--- config.mk ---
export PLATFORM = ihp-sg13g2
export DESIGN_NAME = mem_arbiter
export DESIGN_NICKNAME = d
export VERILOG_FILES = /design/src/rtl/mem_arbiter.sv
export SDC_FILE = /design/constraint.sdc
export NUM_CORES = 1
export LEC_CHECK = 0
export ABC_AREA = 1
export ABC_CLOCK_PERIOD_IN_PS = 1100
export BUFFER_PORTS_ARGS = -buffer_cell sg13g2_buf_2
export CAP_MARGIN = 10
export CORE_MARGIN = 17
export CORE_UTILIZATION = 41
export DETAILED_ROUTE_END_ITERATION = 6
export PLACE_DENSITY = 0.76
export SLEW_MARGIN = 15
export SYNTH_ARGS = -nofsm -noshare
export SYNTH_HDL_FRONTEND = slang
export SYNTH_SLANG_ARGS = --single-unit
--- constraint.sdc ---
create_clock -name clk -period 1.1 [get_ports clk]
set_clock_uncertainty 0.1 [all_clocks]
set_input_delay 0.055 -clock clk [delete_from_list [all_inputs] [get_ports clk]]
set_output_delay 0.055 -clock clk [all_outputs]
set_load 0.01 [all_outputs]
--- src/rtl/mem_arbiter.sv ---
// -----------------------------------------------------------------------------
// mem_arbiter
// Shares a single memory command port between an instruction-fetch requester
// and a load/store requester.
//
// The data side normally wins arbitration. A starvation counter guarantees
// that a waiting fetch gets the port after STARVE_MAX consecutive data grants.
// A fetch can be killed (branch redirect) while pending or in flight. A killed
// in-flight fetch still runs to mem_done, but no if_ack is produced for it.
//
// Ports
//   clk, rst_n                         clock, asynchronous active-low reset
//   if_req/if_addr/if_kill             fetch request side
//   if_ack/if_rdata                    fetch completion (one-cycle pulse)
//   dm_req/dm_we/dm_be/dm_addr/dm_wdata load/store request side
//   dm_ack/dm_rdata                    load/store completion (one-cycle pulse)
//   mem_req/mem_we/mem_be/mem_addr/mem_wdata   registered shared command
//   mem_done/mem_rdata                 memory completion and read data
//   stall_if/stall_mem                 stall indications to the hazard unit
// -----------------------------------------------------------------------------
module mem_arbiter #(
    parameter int AW         = 32,
    parameter int DW         = 32,
    parameter int STARVE_MAX = 4
) (
    input  logic            clk,
    input  logic            rst_n,
    input  logic            if_req,
    input  logic [AW-1:0]   if_addr,
    input  logic            if_kill,
    output logic            if_ack,
    output logic [DW-1:0]   if_rdata,
    input  logic            dm_req,
    input  logic            dm_we,
    input  logic [DW/8-1:0] dm_be,
    input  logic [AW-1:0]   dm_addr,
    input  logic [DW-1:0]   dm_wdata,
    output logic            dm_ack,
    output logic [DW-1:0]   dm_rdata,
    output logic            mem_req,
    output logic            mem_we,
    output logic [DW/8-1:0] mem_be,
    output logic [AW-1:0]   mem_addr,
    output logic [DW-1:0]   mem_wdata,
    input  logic            mem_done,
    input  logic [DW-1:0]   mem_rdata,
    output logic            stall_if,
    output logic            stall_mem
);

    localparam int BW = DW / 8;

    typedef enum logic [1:0] {
        IDLE    = 2'd0,
        IF_BUSY = 2'd1,
        DM_BUSY = 2'd2
    } state_t;

    state_t          r_state;
    logic            r_mem_req;
    logic            r_mem_we;
    logic [BW-1:0]   r_mem_be;
    logic [AW-1:0]   r_mem_addr;
    logic [DW-1:0]   r_mem_wdata;
    logic [3:0]      r_starve_cnt;
    logic            r_killed;

    logic            w_idle;
    logic            w_if_busy;
    logic            w_dm_busy;
    logic            w_starved;
    logic            w_grant_if;
    logic            w_grant_dm;
    logic            w_if_dead;

    assign w_idle    = (r_state == IDLE);
    assign w_if_busy = (r_state == IF_BUSY);
    assign w_dm_busy = (r_state == DM_BUSY);
    assign w_starved = (r_starve_cnt == 4'(STARVE_MAX));

    // Data side has priority unless the fetch has waited STARVE_MAX grants.
    // A fetch being killed this cycle is never granted; the data side then
    // takes the port even when the counter is saturated.
    assign w_grant_if = w_idle & if_req & ~if_kill & (~dm_req | w_starved);
    assign w_grant_dm = w_idle & dm_req & ~w_grant_if;

    // A kill arriving in the very cycle of mem_done must also suppress the ack,
    // so the live if_kill is folded in alongside the registered flag.
    assign w_if_dead = r_killed | if_kill;

    assign if_ack   = w_if_busy & mem_done & ~w_if_dead;
    assign if_rdata = if_ack ? mem_rdata : '0;
    assign dm_ack   = w_dm_busy & mem_done;
    assign dm_rdata = (dm_ack & ~r_mem_we) ? mem_rdata : '0;

    assign stall_if  = if_req & ~if_ack;
    assign stall_mem = dm_req & ~dm_ack;

    assign mem_req   = r_mem_req;
    assign mem_we    = r_mem_we;
    assign mem_be    = r_mem_be;
    assign mem_addr  = r_mem_addr;
    assign mem_wdata = r_mem_wdata;

    always_ff @(posedge clk or negedge rst_n) begin
        if (!rst_n) begin
            r_state      <= IDLE;
            r_mem_req    <= 1'b0;
            r_mem_we     <= 1'b0;
            r_mem_be     <= '0;
            r_mem_addr   <= '0;
            r_mem_wdata  <= '0;
            r_starve_cnt <= '0;
            r_killed     <= 1'b0;
        end else begin
            case (r_state)
                IDLE: begin
                    r_killed <= 1'b0;
                    if (w_grant_if) begin
                        r_state     <= IF_BUSY;
                        r_mem_req   <= 1'b1;
                        r_mem_we    <= 1'b0;
                        r_mem_be    <= '0;
                        r_mem_addr  <= if_addr;
                        r_mem_wdata <= '0;
                    end else if (w_grant_dm) begin
                        r_state     <= DM_BUSY;
                        r_mem_req   <= 1'b1;
                        r_mem_we    <= dm_we;
                        r_mem_be    <= dm_be;
                        r_mem_addr  <= dm_addr;
                        r_mem_wdata <= dm_wdata;
                    end
                end
                IF_BUSY: begin
                    if (if_kill) begin
                        r_killed <= 1'b1;
                    end
                    if (mem_done) begin
                        r_state   <= IDLE;
                        r_mem_req <= 1'b0;
                        r_killed  <= 1'b0;
                    end
                end
                DM_BUSY: begin
                    if (mem_done) begin
                        r_state   <= IDLE;
                        r_mem_req <= 1'b0;
                    end
                end
                default: begin
                    r_state   <= IDLE;
                    r_mem_req <= 1'b0;
                    r_killed  <= 1'b0;
                end
            endcase

            // Starvation counter counts data grants that overtook a live fetch.
            if (!if_req || w_grant_if) begin
                r_starve_cnt <= '0;
            end else if (w_grant_dm && !if_kill && !w_starved) begin
                r_starve_cnt <= r_starve_cnt + 4'd1;
            end
        end
    end

endmodule
After elaboration in Yosys (flattened, before gate mapping)
Index checks and enable logic that the tools add are counted.
Storage, ports and cells
  register bits after elaboration: 77
  logic and storage cells: 72
Cells by class
  muxes and demuxes: 23
  $add $sub $neg: 1
  equality and inequality tests: 6
  bitwise gates (word level): 21
  reductions and logical operators: 13
Operator list (number)
  32-bit two-way mux: 6
  4-bit two-way mux: 4
  1-bit AND: 11
  1-bit NOT: 8
  1-bit two-way mux: 7
  2-bit two-way mux: 3
  2-bit AND reduction: 3
  4-bit by 1-bit adder with 4-bit output, second input constant: 1
  4-bit by 3-bit equality test with 1-bit output, second input constant: 1
  1-bit case mux with 2 select lines: 2
  2-bit case mux with 2 select lines: 1
  2-bit nonzero test: 2
  1-bit zero test: 3
  3-bit by 1-bit != test with 1-bit output, second input constant: 1
  3-bit != test, second input constant: 1
  2-bit by 1-bit equality test with 1-bit output, second input constant: 1
  2-bit equality test, second input constant: 1
  1-bit logical AND: 2
  2-bit zero test: 1
  2-bit by 1-bit != test with 1-bit output, second input constant: 1
  1-bit bitwise OR: 2
  2-bit OR reduction: 1
  1-bit logical OR: 1

Depth between registers and ports, before layout
Gate-level depths: netlist of the first run.
  depth in word-level cells: 10
  mapped depth: 11
  mapped depth without buffers: 9

Worst setup path before layout of the first run
OpenSTA, ideal clock, no wires.
  kind: register -> register
  start point: register r_state[1]
  end point: register r_mem_addr[22] (netlist: mem_addr[22])
  path buffers: 2
  required time: 0.875 ns
  clock period less this slack: 1.069 ns
  data arrival time: 0.844 ns
  stages on the path, launching flop included: 11
  slack: 0.031 ns
  cells stage by stage: dfrbpq_1 -> nor2_2 -> nand2_2 -> nor2_2 -> nand2_2 -> inv_2 -> nor2_1 -> buf_4 -> buf_8 -> nand2_1 -> nand3_1
On the way
  longest elaborated chain between the ends: 8
  elaborated cells between the ends (all ways): 10
Ends and longest elaborated chain
  start, declared: RTL line 59  | state_t r_state;
  start signal, assigned: RTL line 107  | r_state <= IDLE;
  start signal, assigned: RTL line 120  | r_state <= IF_BUSY;
  start signal, assigned: RTL line 127  | r_state <= DM_BUSY;
  2-bit zero test *: RTL line 76, 116
  1-bit AND (3 in a row): RTL line 84  | assign w_grant_if = w_idle & if_req & ~if_kill & (~dm_req | w_starved);
  1-bit NOT: RTL line 85  | assign w_grant_dm = w_idle & dm_req & ~w_grant_if;
  1-bit AND: RTL line 85
  2-bit nonzero test (no line)
  2-bit AND reduction (no line)
  end signal, assigned: RTL line 124  | r_mem_addr <= if_addr;
  end signal, assigned: RTL line 131  | r_mem_addr <= dm_addr;
  end, declared: RTL line 63  | logic [AW-1:0] r_mem_addr;
Mark *: on every way between the ends. The rest lies on a longest branch, timed or not.
A chain may end at the register's enable or synchronous reset.

Worst setup path in the final report of the first run
  start point: register r_state[1]
  end point: output port dm_rdata[18]
On the way
  longest elaborated chain between the ends: 4
Ends and longest elaborated chain
  2-bit equality test: RTL line 78  | assign w_dm_busy = (r_state == DM_BUSY);
  1-bit AND: RTL line 93  | assign dm_ack = w_dm_busy & mem_done;
  1-bit AND: RTL line 94  | assign dm_rdata = (dm_ack & ~r_mem_we) ? mem_rdata : '0;
  32-bit two-way mux: RTL line 94
  end, declared: RTL line 39  | output logic [DW-1:0] dm_rdata,
Every way passes these cells.

==> run metrics, run 1 <==
CP arrival=~1.2 ns; PwrDens=956 nW/um^2; violated checks=fanout limit, setup timing; Die ar.=27,600 sq um; Synthesis Warnings=1; Worst Tran Pin Value=between 0.2 and 0.25 ns; leakage=382 nW; Final Cell Area=13,500 sq um; Sink Count=77; area grow syn2layout=89.4%; total power=12.9 mW; WL final=30,000 um; crit end category=primary output; Slew headroom=91.0%; width of the die=166 um; Final nets=1,119; Initial Util=42.3%; DR vias/cell=5.63; final slew viol count=0; GR Overflow Total=0; outcome=complete, but fails checks; Ports=around 280; clock latency on the worst-skew pair=approximately 0.33 ns; initial antenna violation count=0; sequential share of the synthesized area=52.8%; # DRC=0; WS Path Type=reg2out; antenna cell count=0; Final HPWL DP=approximately 18,000 um; maximum vdd drop=12.7 mV; post-route minimum period=1.36 ns; RSZ-0062 raised after global routing=yes; Die Span Y=around 170 um; hold_ws=0.168 ns; Synth cell types=19; largest net degree at the start of global routing=17; max-fanout violation count=1; core area=16,900 sq um; P_sw=3.69 mW; Required @ worst endpoint=0.94 ns; post-route ant nets=0; Clock transition at path regs=roughly 0.04 ns; hold crit path type=in2reg; global-route wire length before repair=43,500 um; average cell area after synthesis=approximately 14 sq um; initial DRC count=~500; Area after DPL=10,200 sq um; sequential power share=47.3%; final-report hold violation count=0; Peak Freq=735 MHz; Clock Tree Root=buf_4; final worst slack=-0.261 ns; Placer Congestion=about 0.62; Inserted Clock Buffers=17; number of max-cap violations=0; vias in the first global route=5,496; type of origin of the critical path=flop; CTS tree=built; Post-Syn Instances=504; Total GRT Usage=14.2%; combinational share of power=38.3%; Tapcells=0; Mapped Area=7150 sq um; Clk pwr share=14.4%; row count=34; via count=5,523; crit path max fanout=7; Avg WL per Cell=30.6 um; syn nets=643; port buffer count=276; FF+latch count, synth=77; Final setup viols=144; H-tree depth=4; CTS max path bufs=2; crit share post-route=124%; proportion of layout cells with a drive suffix above 1=46.0%; first drt pass iteration count=5; Net Sw Frac=28.5%; P_int=9.25 mW
[worst max-delay path, cell delays in order, from the launching register on]
cell      delay [ns]
dfrbpq_2        0.20
buf_8           0.08
inv_4           0.02
nor2_2          0.06
inv_2           0.04
nor2_2          0.06
nand2_2         0.06
buf_8           0.11
buf_16          0.09
nor2_2          0.06
buf_2           0.10
[registers in the layout, summed over array words and instances, names as in the netlist]
register / flops
mem_req: 1
mem_addr: 32
r_killed: 1
mem_we: 1
mem_wdata: 32
r_starve_cnt: 4
mem_be: 4
r_state: 2
[logic make-up (layout without fill, tap and decap cells)]
group | after synthesis | in the layout | synth area share [%]
AO/OA/AOI/OAI | 43 | 43 | 5.46
buffers and inverters | 114 | 591 | 11.4
AND/OR/NAND/NOR | 270 | 270 | 30.4
flip-flops | 77 | 77 | 52.8
[worst paths after layout]
| kind | start | end | slack [ns] | cells after the start |
|---|---|---|---|---|
| min | dm_wdata[22] | mem_wdata[22]$_DFFE_PN0P_ | 0.17 | 4 |
| min reg2reg | mem_req$_DFFE_PN0P_ | mem_req$_DFFE_PN0P_ | 0.19 | 2 |
| max reg2reg | r_state[1]$_DFFE_PN0P_ | mem_addr[22]$_DFFE_PN0P_ | -0.25 | 12 |
| min in group asynchronous | rst_n | mem_addr[3]$_DFFE_PN0P_ | 0.22 | 2 |
| max in group asynchronous | rst_n | mem_wdata[25]$_DFFE_PN0P_ | 0.26 | 4 |
| max | r_state[1]$_DFFE_PN0P_ | dm_rdata[18] | -0.26 | 10 |
[stage by stage]
stage	utilization, %	setup slack [ns]	std cells	TNS [ns]
global placement	60.6	0.00420	842	0
detailed placement	60.6	-0.0696	842	-1.83
CTS	79.0	-0.272	980	-20.07
global route	80.1	-0.344	981	-40.80
finish	80.1	-0.261	981	-29.84
floorplan	-	0.0311	504	0
[per-layer routing]
metal / wire, um / global-route usage (%) / up-vias
Metal1: - / - / 2597
Metal2: 15300 / 36.8 / 2582
Metal3: 12300 / 20.0 / 340
Metal4: 2490 / 2.55 / 4
Metal5: 15 / 0 / -
[cells in the final DEF, fill, tap and decap left out, drive strengths merged]
cell | Yosys | final
o21ai | 39 | 39
nand4 | 1 | 1
dfrbpq | 77 | 77
nor2b | 1 | 1
dlygate4sd3 | 0 | 106
a21oi | 4 | 4
nand3 | 102 | 102
nor3 | 2 | 2
nor2 | 78 | 78
nand2 | 85 | 85
nand2b | 1 | 1
buf | 31 | 399
inv | 83 | 86
[repair_timing]
action	CTS	global route
setup endpoints to repair	134	144
pin swaps	6	11
hold endpoints to repair	82	0
hold buffers	106	0
gates resized for setup	131	35
setup buffers	13	6
[area by class of cell]
class | count | area [sq um]
flip-flops and latches | 77 | 3780
fillers | 571 | 3370
inverters | 83 | 506
multi-input cells | 313 | 2860
repair buffers | 488 | 5990
clock inverters | 3 | 16.3
clock buffers | 17 | 392
[power by group through the flow]
stage	clock [mW]	combinational, mW	sequential [mW]
after floorplan	0	1.39	6.17
after global placement	0	3.43	6.02
after detailed placement	0	3.52	6.04
after CTS	1.85	4.53	6.06
after global routing	1.98	5.27	6.20
final	1.87	4.95	6.12
[synth_stat cells]
cell	instances	area [sq um]
nand4_1	1	10.9
nand3_1	102	925
inv_2	1	7.26
nand2b_1	1	9.07
a21oi_1	4	36.3
dfrbpq_1	77	3770
buf_2	10	90.7
buf_1	14	102
o21ai_1	39	354
nor3_1	2	18.1
nor2_1	76	552
inv_1	81	441
nor2_2	2	21.8
buf_8	6	142
inv_8	1	18.1
nand2_1	83	602
nand2_2	2	21.8
buf_4	1	14.5
nor2b_1	1	9.07
Power figures use the tool's default switching activity.
==> run 2, diff against run 1 <==
CORE_UTILIZATION = 36   (was 41)
PLACE_DENSITY = 0.68   (was 0.76)
==> run 2 against run 1 <==
The flow still finishes with violations (fanout limit, setup timing); global-route usage shrank 2.4 points; routed wire length shrank 8.0%; total power increased by 9.6%; final area up 8.6%; sequential power barely moved; non-clock buffer count is 6 higher; clock power is 64% higher; cell count grew 0.61%; utilization is 3.0 points lower; sequential share of layout area shrank 2.2 points.
==> run metrics, run 2 (synthesis gave the netlist of run 1 again) <==
core area=19,100 sq um (was 16,900 sq um); Worst Tran Pin Value=0.232 ns (was 0.226 ns); WL final=27,700 um (was 30,000 um); FF/Latch Area=3780 sq um (unchanged); maximum vdd drop=22.7 mV (was 12.7 mV); clock latency on the worst-skew pair=0.29 ns (was 0.33 ns); crit end category=primary output (unchanged); sequential power share=42.9% (was 47.3%); DR vias/cell=5.31 (was 5.63); most frequent cells in the layout=buf_2 (287), dlygate4sd3_1 (106), nand3_1 (102) (was buf_2 (297), dlygate4sd3_1 (106), nand3_1 (102)); Top Usage Layer GRT=Metal2 (unchanged); hold crit path type=in2reg (unchanged); slowest CP cell=dfrbpq_2 (unchanged); leakage=468 nW (was 382 nW); type of origin of the critical path=flop (unchanged); proportion of layout cells with a drive suffix above 1=50.8% (was 46.0%); # DRC=0 (unchanged); crit share post-route=123% (was 124%); Die ar.=30,600 sq um (was 27,600 sq um); Net Sw Frac=25.9% (was 28.5%); Tapcells=0 (unchanged); final slew viol count=0 (unchanged); fin cells=987 (was 981); Clock Tree Root=buf_8 (was buf_4); initial DRC count=410 (was 512); CTS max path bufs=2 (unchanged); CP arrival=1.20 ns (was 1.21 ns); GR Overflow Total=0 (unchanged); via count=5,244 (was 5,523); antenna cell count=0 (unchanged); largest net degree at the start of global routing=17 (unchanged); H-tree depth=4 (unchanged); width of the die=175 um (was 166 um); port buffer count=276 (unchanged); Metal3 usage in global routing=17.5% (was 20.0%); Initial Util=37.5% (was 42.3%); first drt pass iteration count=5 (unchanged); R2R Path Start=r_state[1]$_DFFE_PN0P_ (unchanged); Reg2Reg Capture Point=mem_addr[30]$_DFFE_PN0P_ (was mem_addr[22]$_DFFE_PN0P_); initial antenna violation count=0 (unchanged); final worst slack=-0.251 ns (was -0.261 ns); Final setup viols=143 (was 144); global-route wire length before repair=40,200 um (was 43,500 um); Final nets=1,125 (was 1,119); Avg WL per Cell=28.0 um (was 30.6 um); vias in the first global route=5,295 (was 5,496); R2R setup slack=-0.22 ns (was -0.25 ns); Total GRT Usage=11.8% (was 14.2%); row count=36 (was 34); crit path max fanout=7 (unchanged); Final HPWL DP=18,500 um (was 18,400 um); Clk pwr share=21.6% (was 14.4%); PwrDens=965 nW/um^2 (was 956 nW/um^2); area grow syn2layout=106% (was 89.4%); post-route minimum period=1.35 ns (was 1.36 ns); WS Path Type=reg2out (unchanged); Metal4 GRT Util=1.30% (was 2.55%); Clock transition at path regs=0.03 ns (was 0.04 ns); P_int=10.5 mW (was 9.25 mW); Inserted Clock Buffers=17 (unchanged); max incr delay on CP=0.19 ns (was 0.20 ns); Required @ worst endpoint=0.94 ns (about the same); combinational share of power=35.5% (was 38.3%); hold path start=mem_done (was dm_wdata[22]); R2R depth=12 (unchanged); number of max-cap violations=0 (unchanged); Ports=277 (unchanged); GRT Metal2 Usage=30.1% (was 36.8%); hold path endpoint=r_state[1]$_DFFE_PN0P_ (was mem_wdata[22]$_DFFE_PN0P_); P_sw=3.67 mW (was 3.69 mW); FILL cells=712 (was 571); Placer Congestion=0.602 (was 0.621); RSZ-0062 raised after global routing=yes (unchanged); post-route ant nets=0 (unchanged); Die Span Y=175 um (was 166 um); worst-path cell chain=buf_8, nor2_2, inv_2, nor2_2, nand2_2, buf_8, buf_8, nor2_2, buf_2 (was buf_8, inv_4, nor2_2, inv_2, nor2_2, nand2_2, buf_8, buf_16, nor2_2, buf_2); Multi-input gate area=3020 sq um (was 2860 sq um); Sink Count=77 (unchanged); Peak Freq=740 MHz (was 735 MHz); placed cells=833 (was 842); most common cell after layout, fill and taps aside=buf_2 (unchanged); CTS tree=built (unchanged); outcome=complete, but fails checks (unchanged); hold depth=5 (was 4); final-report hold violation count=0 (unchanged); Slew headroom=90.7% (was 91.0%); total power=14.2 mW (was 12.9 mW); max-fanout violation count=1 (unchanged); violated checks=fanout limit, setup timing (unchanged)
==> run 2: how the worst max path moves through the flow <==
stage,startpoint,to,slack (ns),cells after the start
floorplan,r_state[1]$_DFFE_PN0P_,mem_addr[22]$_DFFE_PN0P_,0.03,10
global placement,r_state[1]$_DFFE_PN0P_,mem_we$_DFFE_PN0P_,-0.005,10
detailed placement,r_state[1]$_DFFE_PN0P_,mem_addr[5]$_DFFE_PN0P_,-0.07,10
CTS,r_state[0]$_DFFE_PN0P_,if_rdata[16],-0.22,9
global route,r_state[0]$_DFFE_PN0P_,dm_rdata[25],-0.34,9
finish,r_state[0]$_DFFE_PN0P_,dm_rdata[25],-0.25,9
==> run 2: critical path, delay by kind of cell (launching register included) <==
family	cells	cell delay [ns]
buffers and inverters	5	0.41
and+or+nand+nor	4	0.30
DFF	1	0.19
==> run 2: cell type report <==
class,instances,share of cell area (%)
timing repair buffer,494,45.2
sequential,77,25.7
multi-input combinational,313,20.5
clock buffer,17,5.10
inverter,83,3.38
clock inverter,3,0.111
==> run 2: timing repair <==
| action | 4_1_cts | 5_1_grt |
|---|---|---|
| setup buffers | 26 | 6 |
| pin swaps | 16 | 22 |
| setup endpoints to repair | 141 | 144 |
| hold buffers | 105 | 1 |
| resized for setup | 195 | 42 |
| endpoints found under the hold margin | 77 | 1 |
==> run 2: metal layers <==
layer	vias up	wire length, um
Metal3	269	11600
Metal2	2366	14200
Metal5	-	10
Metal1	2606	-
Metal4	3	1780
==> run 2: through the flow <==
step	worst slack, ns	hold slack, ns	area, sq um	setup TNS (ns)	util, %
2_1_floorplan	0.0311	0.0520	7150	0	-
3_3_place_gp	-0.00521	0.126	10300	-0.0359	54.0
3_5_place_dp	-0.0744	0.127	10300	-3.39	54.0
4_1_cts	-0.224	-0.142	14300	-18.98	75.1
5_1_grt	-0.339	0.0379	14700	-38.34	77.1
6_report	-0.251	0.0322	14700	-28.13	77.1
==> run 2: power by group through the flow <==
stage	combinational (mW)	sequential, mW	clock, mW
final	5.03	6.09	3.07
after global routing	5.38	6.19	3.22
after CTS	4.76	6.08	3.10
after detailed placement	3.56	6.04	0
after global placement	3.50	6.02	0
after floorplan	1.39	6.17	0
